[src/rtl/key_led_mode_ctrl.sv]
`default_nettype none
// ============================================================================
// Module   : key_led_mode_ctrl
// Brief    : Key synchroniser/debouncer, short/long press classifier and
//            2-bit LED mode sequencer with blink patterns.
//            Optional idle auto-off: define KEY_LED_AUTO_OFF_EN.
// Revision : 1.0 - initial release
// ============================================================================
module key_led_mode_ctrl #(
  parameter int unsigned CNT_DEB   = 250,
  parameter int unsigned CNT_LONG  = 1000,
  parameter int unsigned CNT_BLINK = 50,
  parameter int unsigned CNT_IDLE  = 5000
) (
  input  logic       sys_clk,
  input  logic       sys_rst_n,
  input  logic       key_in,
  output logic [1:0] led,
  output logic [1:0] mode,
  output logic       press_short,
  output logic       press_long
);

  localparam int unsigned c_DEB_W   = $clog2(CNT_DEB);
  localparam int unsigned c_LONG_W  = $clog2(CNT_LONG);
  localparam int unsigned c_BLINK_W = $clog2(CNT_BLINK);

  localparam logic [c_DEB_W-1:0]   c_DEB_LAST   = c_DEB_W'(CNT_DEB - 1);
  localparam logic [c_LONG_W-1:0]  c_LONG_LAST  = c_LONG_W'(CNT_LONG - 1);
  localparam logic [c_BLINK_W-1:0] c_BLINK_LAST = c_BLINK_W'(CNT_BLINK - 1);

  if (CNT_DEB < 2 || CNT_LONG <= CNT_DEB || CNT_BLINK < 2 || CNT_IDLE < 2) begin : g_param_check
    $error("key_led_mode_ctrl: illegal counter parameters");
  end

  typedef enum logic [1:0] {
    S_IDLE  = 2'd0,
    S_PRESS = 2'd1,
    S_HELD  = 2'd2
  } state_t;

  logic                 r_sync1;
  logic                 r_sync2;
  logic                 r_key_stb;
  logic [c_DEB_W-1:0]   r_cnt_deb;
  state_t               r_state;
  logic [c_LONG_W-1:0]  r_cnt_press;
  logic                 r_press_short;
  logic                 r_press_long;
  logic [1:0]           r_mode;
  logic [c_BLINK_W-1:0] r_cnt_blink;
  logic                 r_blink;
  logic [1:0]           r_led;
  logic                 w_auto_off;
  logic                 w_mode_upd;
  logic [1:0]           w_mode_nxt;

  // Synchroniser and debounce; flops idle high to match the released key.
  always_ff @(posedge sys_clk or negedge sys_rst_n) begin
    if (!sys_rst_n) begin
      r_sync1   <= 1'b1;
      r_sync2   <= 1'b1;
      r_key_stb <= 1'b1;
      r_cnt_deb <= '0;
    end else begin
      r_sync1 <= key_in;
      r_sync2 <= r_sync1;
      if (r_sync2 == r_key_stb) begin
        r_cnt_deb <= '0;
      end else if (r_cnt_deb == c_DEB_LAST) begin
        r_key_stb <= r_sync2;
        r_cnt_deb <= '0;
      end else begin
        r_cnt_deb <= r_cnt_deb + 1'b1;
      end
    end
  end

  // IDLE is only ever entered with key_stb high, so a low level there is a fresh press.
  always_ff @(posedge sys_clk or negedge sys_rst_n) begin
    if (!sys_rst_n) begin
      r_state       <= S_IDLE;
      r_cnt_press   <= '0;
      r_press_short <= 1'b0;
      r_press_long  <= 1'b0;
    end else begin
      r_press_short <= 1'b0;
      r_press_long  <= 1'b0;
      case (r_state)
        S_IDLE: begin
          if (!r_key_stb) begin
            r_state     <= S_PRESS;
            r_cnt_press <= '0;
          end
        end
        S_PRESS: begin
          if (r_key_stb) begin
            r_press_short <= 1'b1;
            r_state       <= S_IDLE;
          end else if (r_cnt_press == c_LONG_LAST) begin
            r_press_long <= 1'b1;
            r_state      <= S_HELD;
          end else begin
            r_cnt_press <= r_cnt_press + 1'b1;
          end
        end
        S_HELD: begin
          if (r_key_stb) begin
            r_state <= S_IDLE;
          end
        end
        default: r_state <= S_IDLE;
      endcase
    end
  end

`ifdef KEY_LED_AUTO_OFF_EN
  localparam int unsigned           c_IDLE_W    = $clog2(CNT_IDLE);
  localparam logic [c_IDLE_W-1:0]   c_IDLE_LAST = c_IDLE_W'(CNT_IDLE - 1);

  logic [c_IDLE_W-1:0] r_cnt_idle;

  // A press arriving on the timeout cycle wins over the auto-off.
  assign w_auto_off = (r_mode != 2'd0) && !r_press_short && !r_press_long &&
                      (r_cnt_idle == c_IDLE_LAST);

  always_ff @(posedge sys_clk or negedge sys_rst_n) begin
    if (!sys_rst_n) begin
      r_cnt_idle <= '0;
    end else if (r_press_short || r_press_long || (r_mode == 2'd0) || w_auto_off) begin
      r_cnt_idle <= '0;
    end else if (r_state == S_IDLE) begin
      r_cnt_idle <= r_cnt_idle + 1'b1;
    end
  end
`else
  assign w_auto_off = 1'b0;
`endif

  assign w_mode_upd = r_press_short | r_press_long | w_auto_off;
  assign w_mode_nxt = r_press_short ? (r_mode + 2'd1) : 2'd0;

  always_ff @(posedge sys_clk or negedge sys_rst_n) begin
    if (!sys_rst_n) begin
      r_mode      <= 2'd0;
      r_cnt_blink <= '0;
      r_blink     <= 1'b0;
      r_led       <= 2'b00;
    end else begin
      if (w_mode_upd) begin
        r_mode      <= w_mode_nxt;
        r_cnt_blink <= '0;
        r_blink     <= 1'b0;
      end else if (r_cnt_blink == c_BLINK_LAST) begin
        r_cnt_blink <= '0;
        r_blink     <= ~r_blink;
      end else begin
        r_cnt_blink <= r_cnt_blink + 1'b1;
      end

      case (r_mode)
        2'd0:    r_led <= 2'b00;
        2'd1:    r_led <= 2'b01;
        2'd2:    r_led <= {r_blink, ~r_blink};
        default: r_led <= {r_blink, r_blink};
      endcase
    end
  end

  assign led         = r_led;
  assign mode        = r_mode;
  assign press_short = r_press_short;
  assign press_long  = r_press_long;

endmodule
`default_nettype wire

[config.mk]
export PLATFORM = asap7
export DESIGN_NAME = key_led_mode_ctrl
export DESIGN_NICKNAME = d
export VERILOG_FILES = /design/src/rtl/key_led_mode_ctrl.sv
export SDC_FILE = /design/constraint.sdc
export NUM_CORES = 1
export LEC_CHECK = 0
export BUFFER_PORTS_ARGS = -buffer_cell BUFx2_ASAP7_75t_R
export CAP_MARGIN = 20
export CORE_ASPECT_RATIO = 1.75
export CORE_MARGIN = 1
export CORE_UTILIZATION = 54
export CORNER = TC
export CTS_CLUSTER_SIZE = 16
export DETAILED_ROUTE_END_ITERATION = 16
export GPL_TIMING_DRIVEN = 0
export PLACE_DENSITY_LB_ADDON = 0.2
export SLEW_MARGIN = 20
export SYNTH_ARGS = -nofsm -noshare
export SYNTH_HDL_FRONTEND = slang
export SYNTH_SLANG_ARGS = --single-unit
[constraint.sdc]
# times in ps, capacitances in fF
create_clock -name sys_clk -period 275 [get_ports sys_clk]
set_clock_uncertainty 15 [all_clocks]
set_input_delay 55 -clock sys_clk [delete_from_list [all_inputs] [get_ports sys_clk]]
set_output_delay 55 -clock sys_clk [all_outputs]
set_load 1 [all_outputs]
### Yosys cells after proc, flatten, opt, wreduce, memory -nomap -nowiden

Cells that the tools add are included.

* bits of input ports: 3
* logic and storage cells: 61
* register bits after elaboration: 36

* reduce and logical (&&, ||, !) cells: 7
* multiplexer cells: 22
* add/sub/neg operators: 4
* bitwise gates (word level): 3
* equality and inequality tests: 13

Operators by type and width (count)
* $mux W10: 3
* $pmux W10 S2: 1
* $mux W8: 2
* $mux W6: 2
* $pmux W2 S3: 2
* $add A10 B1 Y10 const B: 1
* $eq A10 B10 Y1 const B: 1
* $mux W2: 5
* $add A8 B1 Y8 const B: 1
* $eq A8 B8 Y1 const B: 1
* $ne A2 B2 Y1 const B: 4
* $mux W1: 7
* $add A6 B1 Y6 const B: 1
* $eq A6 B6 Y1 const B: 1
* $eq A2 B1 Y1 const B: 2
* $eq A2 B2 Y1 const B: 2
* $logic_not A2 Y1: 2
* $reduce_and A4 Y1: 1
* $reduce_bool A2 Y1: 2
* $ne A3 B3 Y1 const B: 1
* $reduce_and A3 Y1: 1
* $add A2 B1 Y2 const B: 1
* $not A1 Y1: 2
* $reduce_and A2 Y1: 1
* other kinds (2): 2

### Depth between registers and ports, before layout

Gate-level depths: netlist of the first run.

* word-level depth: 4
* mapped depth: 5

### Worst setup path after synthesis of the first run

Ideal clock, no wire load.

* kind: register to register
* start point: register r_cnt_press[2]
* end point: register r_cnt_press[7]
* required time: 236.0 ps
* slack: -1.1 ps
* setup time: 24.0 ps
* stages on the path, launching flop included: 6
* arrival: 237.1 ps
* path through: DFFASRHQNx1 OR4x1 BUFx2 OR4x1 OR4x1 NAND2x1

* word-level cells in the longest chain between the ends: 4

RTL lines
* start, declared: RTL line 47 `logic [c_LONG_W-1:0] r_cnt_press;`
* start signal, assigned: RTL line 104 `r_cnt_press <= r_cnt_press + 1'b1;`
* $add A10 B1 Y10: RTL line 104
* $mux W10: RTL line 100 `end else if (r_cnt_press == c_LONG_LAST) begin`
* $mux W10: RTL line 97 `if (r_key_stb) begin`
* $pmux W10 S2: RTL line 89 `case (r_state)`

Several ways; a longest one is shown, not always the timed one. The select of a mux whose other input is x is not followed.
A chain may end at the register's enable or synchronous reset.

### Worst setup path in the final report of the first run

* start point: register r_cnt_press[6]
* end point: register r_cnt_press[9]

The elaborated chain is that of the path after synthesis.

==> results.rst, run 1 <==
.. list-table::
   :header-rows: 1

   * - Metric
     - Value
   * - Outcome
     - completed
   * - Endpoint of the most critical register-to-register path
     - r_cnt_press[9]
   * - Leak
     - 23.9 nW
   * - Area of the multi-input gates
     - 11.1 sq um
   * - Max frequency
     - 3690 MHz
   * - Tightest slew margin relative to the limit
     - about half
   * - Vias post-DR
     - 1766
   * - Buf+Inv Stages, Crit Path
     - 0
   * - Delay contributed by the slowest stage of the critical path
     - 69 ps
   * - Worst setup startpoint
     - r_cnt_press[6]
   * - Unrepaired setup endpoints after global routing
     - false
   * - Worst-case register-to-register setup slack
     - 4 ps
   * - Synthesis warning total
     - 1
   * - Die height
     - 11.2 microns
   * - Reg-to-reg startpoint
     - r_cnt_press[6]
   * - Final Power
     - roughly 0.00020 W
   * - Via count of the first global-routing pass
     - 1733
   * - Sink count of the clock tree
     - 36
   * - Count of TritonRoute iterations in the first routing pass
     - 2
   * - Starting density of the core
     - between 50% and 60%
   * - Final setup fails
     - 0
   * - Largest fanout of any net on the critical path
     - 5
   * - DRT Wirelength
     - 427 microns
   * - Setup TNS
     - 0 ps
   * - Post-cts gate resize count
     - 0
   * - Violation count after the first detailed-route iteration
     - 24
   * - Class of the most critical setup path
     - reg2reg
   * - Average routed wire per standard cell
     - 1.43 microns
   * - Clock tree from TritonCTS
     - built
   * - Post-Place Setup Slack
     - -16.3 ps
   * - Chip Width
     - 7.24 microns
   * - Final number of hold-violating endpoints
     - 0
   * - Power per cell area
     - 6400 nW/um^2
   * - Number of top-level pins
     - 9
   * - Smallest setup slack after layout
     - 4.18 ps
   * - Highest ir drop seen on vdd
     - between 3000 and 4000 uV
   * - Max Cap Violations
     - 0
   * - Least-Margin Pin Slew
     - 164 ps
   * - Weighted congestion reported at the end of routability-driven placement
     - 0.506
   * - Number of antenna diodes
     - 0
   * - Root buffer selected by CTS
     - BUFx2
   * - Remaining routing DRC violations
     - 0
   * - # port buffers
     - 8
   * - Layout net count
     - ~240
   * - Floorplan die area
     - 80.9 sq um
   * - Final critical path time including I/O delays and setup
     - approximately 270 ps
   * - Clock transition at the register clock pins on the worst setup and hold paths after CTS
     - 32 ps
   * - Sort of element at the end of the critical path
     - register
   * - # rows
     - 33
   * - Final period util
     - about 98%
   * - M2 wire length
     - 125 microns
   * - M4 routed WL
     - 24 microns
   * - Share of synthesized area occupied by flip-flops and latches
     - a little over half
   * - P&R area growth vs syn
     - 21.3%
   * - Maximum number of pins on one net before global-route repair
     - 37
   * - Share of cells above drive strength 1
     - 25.0%
   * - Filler cells
     - 267
   * - Overflow after GRT
     - 0
   * - Hold/Removal Path Class
     - in2async
   * - Req. time, crit path
     - 293 ps
   * - Max-slew violation count
     - 0
   * - Worst setup path end
     - r_cnt_press[9]
   * - Data arrival time of the critical path
     - just under 300 ps
   * - Worst path top cell family by delay
     - simple AND/OR/NAND/NOR gates
   * - Register area
     - 13.6 sq um
   * - Antenna-violating nets left
     - 0
   * - Series of cell instances along the critical path
     - OR3x1 > OR5x1 > OAI21x1 > AO221x1
   * - Instance count of the mapped netlist
     - 173
   * - Worst-skew pair later-pin latency
     - between 50 and 60 ps
   * - HPWL after DPL
     - approximately 310 microns
   * - Register bit count reported by yosys
     - 36
   * - Logic depth of the worst setup path including buffers
     - 4
   * - Syn_area_per_cell
     - about 0.15 sq um
   * - Max clock buf depth
     - 2
   * - Vias per inst
     - 5.93
   * - Cell area after synthesis
     - 26.0 sq um
   * - First-pass GRT wire length
     - between 700 and 800 microns
   * - Number of cell instances on the worst register-to-register path
     - 4
   * - Total global-route track usage
     - under 10%
   * - Core area
     - 46.2 sq um
   * - Startpoint class of the critical path
     - register
   * - Slowest library cell on the worst path
     - DFFASRHQNx1
   * - Detailed-routed wire length on M3
     - 267 microns
   * - Netlist cell types
     - 25
   * - CTS buffer count
     - 5
   * - Level count of the clock H-tree
     - 2
==> how the worst min path moves through the flow <==
stage | from | to | slack (ps)
floorplan | sys_rst_n | r_key_stb | 13
global placement | r_sync1 | r_sync2 | 33
detailed placement | r_sync1 | r_sync2 | 33
CTS | key_in | r_sync1 | 0.8
global route | sys_rst_n | led[0] | 14
finish | sys_rst_n | led[0] | 13
==> registers in the layout (all words and copies together) (netlist names) <==
| signal | cells |
|---|---|
| r_blink | 1 |
| r_sync2 | 1 |
| led | 2 |
| mode | 2 |
| r_cnt_deb | 8 |
| press_long | 1 |
| r_sync1 | 1 |
| r_cnt_blink | 6 |
| r_state | 2 |
| r_cnt_press | 10 |
| r_key_stb | 1 |
| press_short | 1 |
==> synthesized netlist by cell type <==
cell type    instances  share of area, %
INVx3                1              0.28
BUFx2                3              0.84
INVx1               20               3.4
OR3x1                9               3.0
NOR3x1               1              0.62
AO21x1              12               4.0
OR4x1               10               3.9
AO221x1              1              0.56
AND2x2              14               4.7
NAND2x1             12               4.0
OA211x2              1              0.45
AND3x1              14               4.7
AOI21x1              1              0.45
TIEHIx1              1              0.17
OR2x2                7               2.4
OAI21x1              5               2.2
OA21x2               2              0.79
AOI22x1              1              0.56
XNOR2x2              1              0.62
DFFASRHQNx1         36                53
AO32x1               3               1.3
OR5x1                2              0.90
NOR2x1               8               2.7
XOR2x2               5               3.1
OAI22x1              3               1.7
==> metrics by stage <==
stage	hold slack (ps)	area, sq um	util (%)	cells
floorplan	13.3	27.5	-	208
global placement	32.6	30.0	65.0	282
detailed placement	33.2	30.0	65.0	282
CTS	0.795	31.3	67.9	296
global route	13.7	31.5	68.2	298
finish	13.4	31.5	68.2	298
==> layout make-up <==
| type | instances | share of cell area (%) |
|---|---|---|
| plain buffers | 3 | 0.740 |
| clock buffers | 7 | 2.27 |
| inverters | 21 | 3.01 |
| multi-input cells | 112 | 35.3 |
| flip-flops and latches | 36 | 43.3 |
| well taps | 66 | 6.11 |
| tie cells | 36 | 5.00 |
| repair buffers | 17 | 4.26 |
==> cell families (layout without fill, tap and decap cells) <==
group	Yosys count	in the layout	share of synthesized area, %
DFF	36	36	52.5
other	1	36	0.168
buffers and inverters	24	48	4.49
xor gates and xnor gates	6	6	3.70
and+or+nand+nor	77	77	27.0
AOI/OAI and AO/OA	29	29	12.1
==> layout by cell type (no fill, tap or decap), types with 3 or more instances in the layout <==
cell	netlist	final
OR4x1	10	10
BUFx3	0	8
OAI21x1	5	5
TIEHIx1	1	36
AND2x2	14	14
NOR2x1	8	8
INVx1	20	20
NAND2x1	12	12
OR2x2	7	7
AO32x1	3	3
XOR2x2	5	5
OAI22x1	3	3
DFFASRHQNx1	36	36
AO21x1	12	12
BUFx2	3	17
AND3x1	14	14
OR3x1	9	9
==> layer usage <==
layer / track usage, % / vias to the layer above / part of all wire [%]
M1: - / 666 / -
M2: 11.7 / 996 / 29
M3: 17.0 / 91 / 63
M4: 1.64 / 13 / 5.6
M5: 2.19 / 0 / 2.1
M6: 0 / 0 / 0
M7: 0 / - / 0
==> power breakdown <==
group	total, W	internal, W	leakage [nW]	switching, W
Clock	0.0000905	0.0000428	0.819	0.0000477
Sequential	0.0000996	0.0000975	5.64	0.00000204
Combinational	0.0000116	0.00000334	17.4	0.00000823
==> timing repair <==
action | 4_1_cts | 5_1_grt
hold endpoints to repair | 1 | 1
setup buffers | 6 | 1
pin swaps | 1 | 3
hold buffers | 1 | 1
setup endpoints to repair | 7 | 3
(Power assumes the default switching activity.)
==> run 2, diff against run 1 <==
==> config.mk (replaced) <==
export PLATFORM = asap7
export DESIGN_NAME = key_led_mode_ctrl
export DESIGN_NICKNAME = d
export VERILOG_FILES = /design/src/rtl/key_led_mode_ctrl.sv
export SDC_FILE = /design/constraint.sdc
export NUM_CORES = 1
export LEC_CHECK = 0
export CAP_MARGIN = 20
export CORE_ASPECT_RATIO = 1.75
export CORE_MARGIN = 1
export CORE_UTILIZATION = 56
export CORNER = TC
export CTS_CLUSTER_SIZE = 16
export DETAILED_ROUTE_END_ITERATION = 16
export DONT_BUFFER_PORTS = 1
export GPL_TIMING_DRIVEN = 0
export PLACE_DENSITY = 0.77
export SLEW_MARGIN = 20
export SYNTH_ARGS = -nofsm -noshare
export SYNTH_HDL_FRONTEND = slang
export SYNTH_SLANG_ARGS = --single-unit
==> run 2 against run 1 <==
Via count shrank 4.9%. Non-clock buffer count shrank 6. Routed wire length shrank 1.4%. Sequential power is essentially flat. First-iteration DRC count grew 79%. Cell count shrank 1.7%. Power shrank 0.25%. Largest power group unchanged. Highest routed layer unchanged.
==> results.rst, run 2 (synthesis results as in run 1) <==
.. list-table::
   :header-rows: 1

   * - Metric
     - Value
   * - Sort of element at the end of the critical path
     - register
   * - Layout net count
     - 229 (-2.6%)
   * - Final Power
     - 0.000201 W (-0.25%)
   * - Startpoint class of the critical path
     - register
   * - Antenna-violating nets left
     - 0 (unchanged)
   * - Hold/Removal Path Class
     - in2async
   * - Power per cell area
     - 6470 nW/um^2 (+1.1%)
   * - Sink count of the clock tree
     - 36 (unchanged)
   * - Floorplan die area
     - 78.7 sq um (-2.8%)
   * - Chip Width
     - 7.15 microns (-1.3%)
   * - Vias post-DR
     - 1679 (-4.9%)
   * - Weighted congestion reported at the end of routability-driven placement
     - 0.507 (+0.12%)
   * - Starting density of the core
     - 57.4% (+1.2 points)
   * - Clock transition at the register clock pins on the worst setup and hold paths after CTS
     - 34 ps (+2 ps)
   * - Clock network fraction of total power
     - 44.8% (about the same)
   * - Setup TNS
     - 0 ps (unchanged)
   * - Part of the total power dissipated in combinational logic
     - 5.7% (about the same)
   * - Final period util
     - 98.4% (-0.10 points)
   * - Top library cells by usage in the layout, fill and taps aside
     - DFFASRHQNx1, TIEHIx1, INVx1
   * - Register ranked first by flip-flop count
     - r_cnt_press
   * - Outcome
     - completed
   * - Total global-route track usage
     - 7.10% (+0.26 points)
   * - Largest registers
     - r_cnt_press: 10 flops, r_cnt_deb: 8 flops, r_cnt_blink: 6 flops
   * - Data arrival time of the critical path
     - 307 ps (+18 ps)
   * - Final critical path time including I/O delays and setup
     - 271 ps (-0.287 ps)
   * - Highest ir drop seen on vdd
     - 4020 uV (+8.0%)
   * - Post-cts gate resize count
     - 0 (unchanged)
   * - Die height
     - 11.0 microns (-1.5%)
   * - Average routed wire per standard cell
     - 1.44 microns (+0.28%)
   * - # port buffers
     - 0 (-8)
   * - Largest fanout of any net on the critical path
     - 5 (unchanged)
   * - Remaining routing DRC violations
     - 0 (unchanged)
   * - Post-placement cell area
     - 29.5 sq um (-1.9%)
   * - Req. time, crit path
     - 312 ps (+18 ps)
   * - Unrepaired setup endpoints after global routing
     - false
   * - Core area
     - 45.2 sq um (-2.1%)
   * - Max Cap Violations
     - 0 (unchanged)
   * - Level count of the clock H-tree
     - 2 (unchanged)
   * - Max frequency
     - 3700 MHz (+0.11%)
   * - Class of the most critical setup path
     - reg2reg
   * - Leak
     - 23.1 nW (-3.3%)
   * - Sequential share of power
     - 49.4% (about the same)
   * - Power Internal
     - 0.000138 W (-4.2%)
   * - HPWL after DPL
     - 308 microns (-1.8%)
   * - Flip-flop count of the largest register, all copies and words added
     - 10 (unchanged)
   * - Worst-skew pair later-pin latency
     - 52 ps (about the same)
   * - Overflow after GRT
     - 0 (unchanged)
   * - Max clock buf depth
     - 2 (unchanged)
   * - Maximum number of pins on one net before global-route repair
     - 37 (unchanged)
   * - Tightest slew margin relative to the limit
     - 49.9% (+1.1 points)
   * - Root buffer selected by CTS
     - BUFx2
   * - DRT Wirelength
     - 421 microns (-1.4%)
   * - Post-layout instance area
     - 31.1 sq um (-1.3%)
   * - # rows
     - 33 (unchanged)
   * - Max-slew violation count
     - 0 (unchanged)
   * - Switching Power
     - 0.0000634 W (+9.4%)
   * - Final number of hold-violating endpoints
     - 0 (unchanged)
   * - Number of top-level pins
     - 9 (unchanged)
   * - Number of antenna diodes
     - 0 (unchanged)
   * - Placed Instances
     - 274 (-2.8%)
   * - Clock tree from TritonCTS
     - built
   * - Violation count after the first detailed-route iteration
     - 43 (+79%)
   * - Final Instance Count excl. Fillers
     - 293 (-1.7%)
   * - First-pass GRT wire length
     - 734 microns (+2.4%)
   * - Final setup fails
     - 0 (unchanged)
   * - Share of cells above drive strength 1
     - 23.3% (-1.7 points)
   * - Util after Layout
     - 68.7% (+0.52 points)
   * - Switching power as a share of total power
     - 31.5% (+2.8 points)
   * - Via count of the first global-routing pass
     - 1694 (-2.3%)
   * - Number of cell instances on the worst register-to-register path
     - 4 (unchanged)
   * - Count of TritonRoute iterations in the first routing pass
     - 3 (+1)
   * - Least-Margin Pin Slew
     - 160 ps (-3.41 ps)
   * - P&R area growth vs syn
     - 19.6%
   * - CTS buffer count
     - 5 (unchanged)
   * - Worst-case register-to-register setup slack
     - 4 ps (about the same)
   * - Vias per inst
     - 5.73 (-3.3%)
[run 2: cell types whose count changed in the layout (fill, tap and decap cells not counted)]
| cell | previous run | this run |
|---|---|---|
| BUFx2 | 17 | 11 |
| INVx4 | 0 | 1 |
| BUFx10 | 0 | 1 |
| BUFx8 | 2 | 0 |
| INVx3 | 1 | 2 |
[run 2: path summary, 6_finish.rpt]
kind                         startpoint            to
max                        r_cnt_deb[4]  r_cnt_deb[6]
min                           sys_rst_n  r_cnt_deb[0]
max reg2reg                r_cnt_deb[4]  r_cnt_deb[6]
min reg2reg                     r_sync1       r_sync2
max in group asynchronous     sys_rst_n       r_sync2
min in group sys_clk             key_in       r_sync1
[run 2: layer usage]
metal / routed length, microns / vias to the layer above / GRT usage, %
M1: - / 655 / -
M5: 11 / 0 / 2.12
M6: 0 / 0 / 0
M7: 0 / - / 0
M4: 19 / 13 / 1.34
M3: 263 / 59 / 17.3
M2: 126 / 952 / 13.0
[run 2: power by group through the flow]
stage	registers [W]	logic (W)	clock network [W]
global route	0.0000995	0.0000125	0.0000959
floorplan	0.000103	0.00000720	0
finish	0.0000995	0.0000116	0.0000901
global placement	0.000103	0.00000736	0
detailed placement	0.000103	0.00000750	0
CTS	0.0000994	0.0000114	0.0000919
[run 2: per-stage QoR]
stage	hold WS, ps	worst slack (ps)
after floorplan	13.3	3.47
after global routing	12.0	0.0681
after detailed placement	17.2	-12.3
after CTS	11.2	0.708
after global placement	16.8	-12.2
final	10.9	4.47
[run 2: worst max-delay path: stages (launching register included)]
cell         delay, ps
DFFASRHQNx1         77
OR4x1               53
OR4x1               53
AND2x2              33
OA211x2             39
[run 2: timing repair]
| item | in CTS | in global routing |
|---|---|---|
| hold buffers | 4 | 0 |
| pin swaps | 0 | 2 |
| setup buffers | 6 | 1 |
| hold endpoints to repair | 37 | 0 |
| setup endpoints to repair | 7 | 3 |
[run 2: layout make-up]
class,instances,area [sq um]
inverters,21,0.948
repair buffers,11,0.904
tie cells,36,1.57
clock buffers,6,0.569
plain buffers,3,0.233
flip-flops and latches,36,13.6
clock inverters,2,0.160
well taps,66,1.92
fillers,234,14.1
multi-input cells,112,11.1
==> run 3, diff against run 2 <==
--- a/config.mk
+++ b/config.mk
@@ -8,13 +8,13 @@
 export CAP_MARGIN = 20
 export CORE_ASPECT_RATIO = 1.75
 export CORE_MARGIN = 1
-export CORE_UTILIZATION = 56
+export CORE_UTILIZATION = 49
 export CORNER = TC
 export CTS_CLUSTER_SIZE = 16
 export DETAILED_ROUTE_END_ITERATION = 16
 export DONT_BUFFER_PORTS = 1
 export GPL_TIMING_DRIVEN = 0
-export PLACE_DENSITY = 0.77
+export PLACE_DENSITY = 0.69
 export SLEW_MARGIN = 20
 export SYNTH_ARGS = -nofsm -noshare
 export SYNTH_HDL_FRONTEND = slang
==> run 3 against run 2 <==
Largest cell class unchanged. Sequential cell count unchanged. Routed wire length shrank 1.9%. Critical path depth unchanged. Hold slack improved by 1.8 ps. Highest routed layer unchanged. Non-clock buffer count decreased by 1. Sequential share of layout area down 0.10 points. Largest power group unchanged. Cell area is 0.23% higher. First-iteration DRC count is 26% higher.
==> results.rst, run 3 (synthesis results as in run 1) <==
.. list-table::
   :header-rows: 1

   * - Metric
     - Value
   * - Outcome
     - completed
   * - Req. time, crit path
     - 293 ps (-18 ps)
   * - Final period util
     - 97.9% (-0.43 points)
   * - Clock transition at the register clock pins on the worst setup and hold paths after CTS
     - 31 ps (-2 ps)
   * - Floorplan die area
     - 87.3 sq um (+11%)
   * - Reg-to-reg startpoint
     - r_cnt_press[6]
   * - Remaining routing DRC violations
     - 0 (unchanged)
   * - Power per cell area
     - 6470 nW/um^2 (about the same)
   * - Share of cells above drive strength 1
     - 22.7% (-0.68 points)
   * - Core area
     - 51.5 sq um (+14%)
   * - Antenna-violating nets left
     - 0 (unchanged)
   * - Weighted congestion reported at the end of routability-driven placement
     - 0.514 (+1.5%)
   * - Final Power
     - 0.000202 W (+0.25%)
   * - Overflow after GRT
     - 0 (unchanged)
   * - Max frequency
     - 3710 MHz (+0.44%)
   * - # rows
     - 35 (+6.1%)
   * - Smallest setup slack after layout
     - 5.64 ps (+1.18 ps)
   * - Tightest slew margin relative to the limit
     - 51.2% (+1.3 points)
   * - Worst-case register-to-register setup slack
     - 6 ps (about the same)
   * - Violation count after the first detailed-route iteration
     - 54 (+26%)
   * - Max Cap Violations
     - 0 (unchanged)
   * - Sink count of the clock tree
     - 36 (unchanged)
   * - Delay contributed by the slowest stage of the critical path
     - 80 ps (+3 ps)
   * - Least-Margin Pin Slew
     - 156 ps (-4.25 ps)
   * - Max-slew violation count
     - 0 (unchanged)
   * - Slowest library cell on the worst path
     - DFFASRHQNx1
   * - Via count of the first global-routing pass
     - 1681 (-0.77%)
   * - Max clock buf depth
     - 2 (unchanged)
   * - Chip Width
     - 7.50 microns (+5.0%)
   * - P&R area growth vs syn
     - 19.9%
   * - Average routed wire per standard cell
     - 1.40 microns (-2.6%)
   * - Endpoint of the most critical register-to-register path
     - r_cnt_press[1]
   * - Layout net count
     - 228 (-0.44%)
   * - Worst-skew pair later-pin latency
     - 51 ps (-2 ps)
   * - Highest ir drop seen on vdd
     - 3000 uV (-25%)
   * - Number of top-level pins
     - 9 (unchanged)
   * - Hold/Removal Path Class
     - in2async
   * - Die height
     - 11.6 microns (+5.7%)
   * - Vias per inst
     - 5.73 (about the same)
   * - Clock tree from TritonCTS
     - built
   * - Unrepaired setup endpoints after global routing
     - false
   * - Flip-flop count of the largest register, all copies and words added
     - 10 (unchanged)
   * - Top library cells by usage in the layout, fill and taps aside
     - DFFASRHQNx1, TIEHIx1, INVx1
   * - Leak
     - 23.1 nW (about the same)
   * - Root buffer selected by CTS
     - BUFx2
   * - Final number of hold-violating endpoints
     - 0 (unchanged)
   * - Sort of element at the end of the critical path
     - register
   * - Count of TritonRoute iterations in the first routing pass
     - 2 (-1)
   * - # port buffers
     - 0 (unchanged)
   * - First-pass GRT wire length
     - 721 microns (-1.8%)
   * - Level count of the clock H-tree
     - 2 (unchanged)
   * - Final critical path time including I/O delays and setup
     - 269 ps (-1.18 ps)
   * - CTS buffer count
     - 5 (unchanged)
   * - Maximum number of pins on one net before global-route repair
     - 37 (unchanged)
   * - Class of the most critical setup path
     - reg2reg
   * - Series of cell instances along the critical path
     - OR3x1 > OR5x1 > OAI21x1 > AO32x1
   * - Total global-route track usage
     - 6.14% (-0.96 points)
   * - Number of cell instances on the worst register-to-register path
     - 4 (unchanged)
   * - Largest fanout of any net on the critical path
     - 6 (+1)
   * - HPWL after DPL
     - 302 microns (-2.0%)
   * - Starting density of the core
     - 50.4% (-7.0 points)
   * - Post-layout instance area
     - 31.2 sq um (+0.23%)
   * - Data arrival time of the critical path
     - 288 ps (-19 ps)
   * - DRT Wirelength
     - 413 microns (-1.9%)
   * - Startpoint class of the critical path
     - register
   * - Post-Place Setup Slack
     - -14.5 ps (-2.16 ps)
   * - Final setup fails
     - 0 (unchanged)
   * - Vias post-DR
     - 1689 (+0.60%)
   * - Largest registers
     - r_cnt_press: 10 flops, r_cnt_deb: 8 flops, r_cnt_blink: 6 flops
   * - Post-placement cell area
     - 29.6 sq um (+0.40%)
   * - Number of antenna diodes
     - 0 (unchanged)
   * - Register ranked first by flip-flop count
     - r_cnt_press
==> run 3: worst max-delay path: cells and delay by family (launching register included) <==
family | cells | cell delay (ps)
compound gates | 2 | 64
flops | 1 | 80
simple gates | 2 | 92
==> run 3: layer usage <==
layer | wire, microns | up-vias | track usage [%] | share of wire [%]
M1 | - | 652 | - | -
M2 | 134 | 963 | 11.2 | 32
M3 | 247 | 59 | 14.9 | 60
M4 | 19 | 15 | 1.26 | 4.6
M5 | 12 | 0 | 2.01 | 2.9
M6 | 0 | 0 | 0 | 0
M7 | 0 | - | 0 | 0
==> run 3: per-stage QoR <==
step                TNS (ps)  cells  utilization (%)  hold slack (ps)
floorplan                  0    208                -             13.3
global placement       -44.5    278             57.4             19.4
detailed placement     -53.2    278             57.4             19.5
CTS                        0    292             59.9          0.00694
global route               0    295             60.5             15.2
finish                     0    295             60.5             12.7
==> run 3: timing repair <==
| item | 4_1_cts | 5_1_grt |
|---|---|---|
| gates resized for setup | 0 | 1 |
| pin swaps | 2 | 0 |
| setup buffers | 4 | 2 |
| cloned | 0 | 0 |
| endpoints found under the setup margin | 6 | 3 |
| hold buffers | 3 | 1 |
| endpoints found under the hold margin | 37 | 1 |
==> run 3: final cells by class <==
cell class | instances | area (sq um)
tie cells | 36 | 1.57
clock buffers | 7 | 0.714
multi-input cells | 112 | 11.1
plain buffers | 3 | 0.292
inverters | 21 | 0.948
repair buffers | 10 | 0.816
flip-flops and latches | 36 | 13.6
fillers | 285 | 20.4
well taps | 70 | 2.04
==> run 3: how the worst max path moves through the flow <==
stage / slack, ps / depth (start not counted) / start / end
2_1_floorplan: 3 / 5 / r_cnt_press[2] / r_cnt_press[7]
3_3_place_gp: -12 / 4 / r_cnt_press[6] / r_cnt_press[9]
3_5_place_dp: -14 / 4 / r_cnt_press[6] / r_cnt_press[1]
4_1_cts: 3 / 4 / r_cnt_press[6] / r_cnt_press[1]
5_1_grt: 0.06 / 4 / r_cnt_deb[5] / r_cnt_deb[6]
6_report: 6 / 4 / r_cnt_press[6] / r_cnt_press[1]
==> run 3: power breakdown <==
part           leakage, nW  switching, W  internal [W]
Clock                0.819     0.0000477     0.0000428
Combinational         16.6    0.00000821    0.00000334
Sequential            5.64    0.00000201     0.0000975
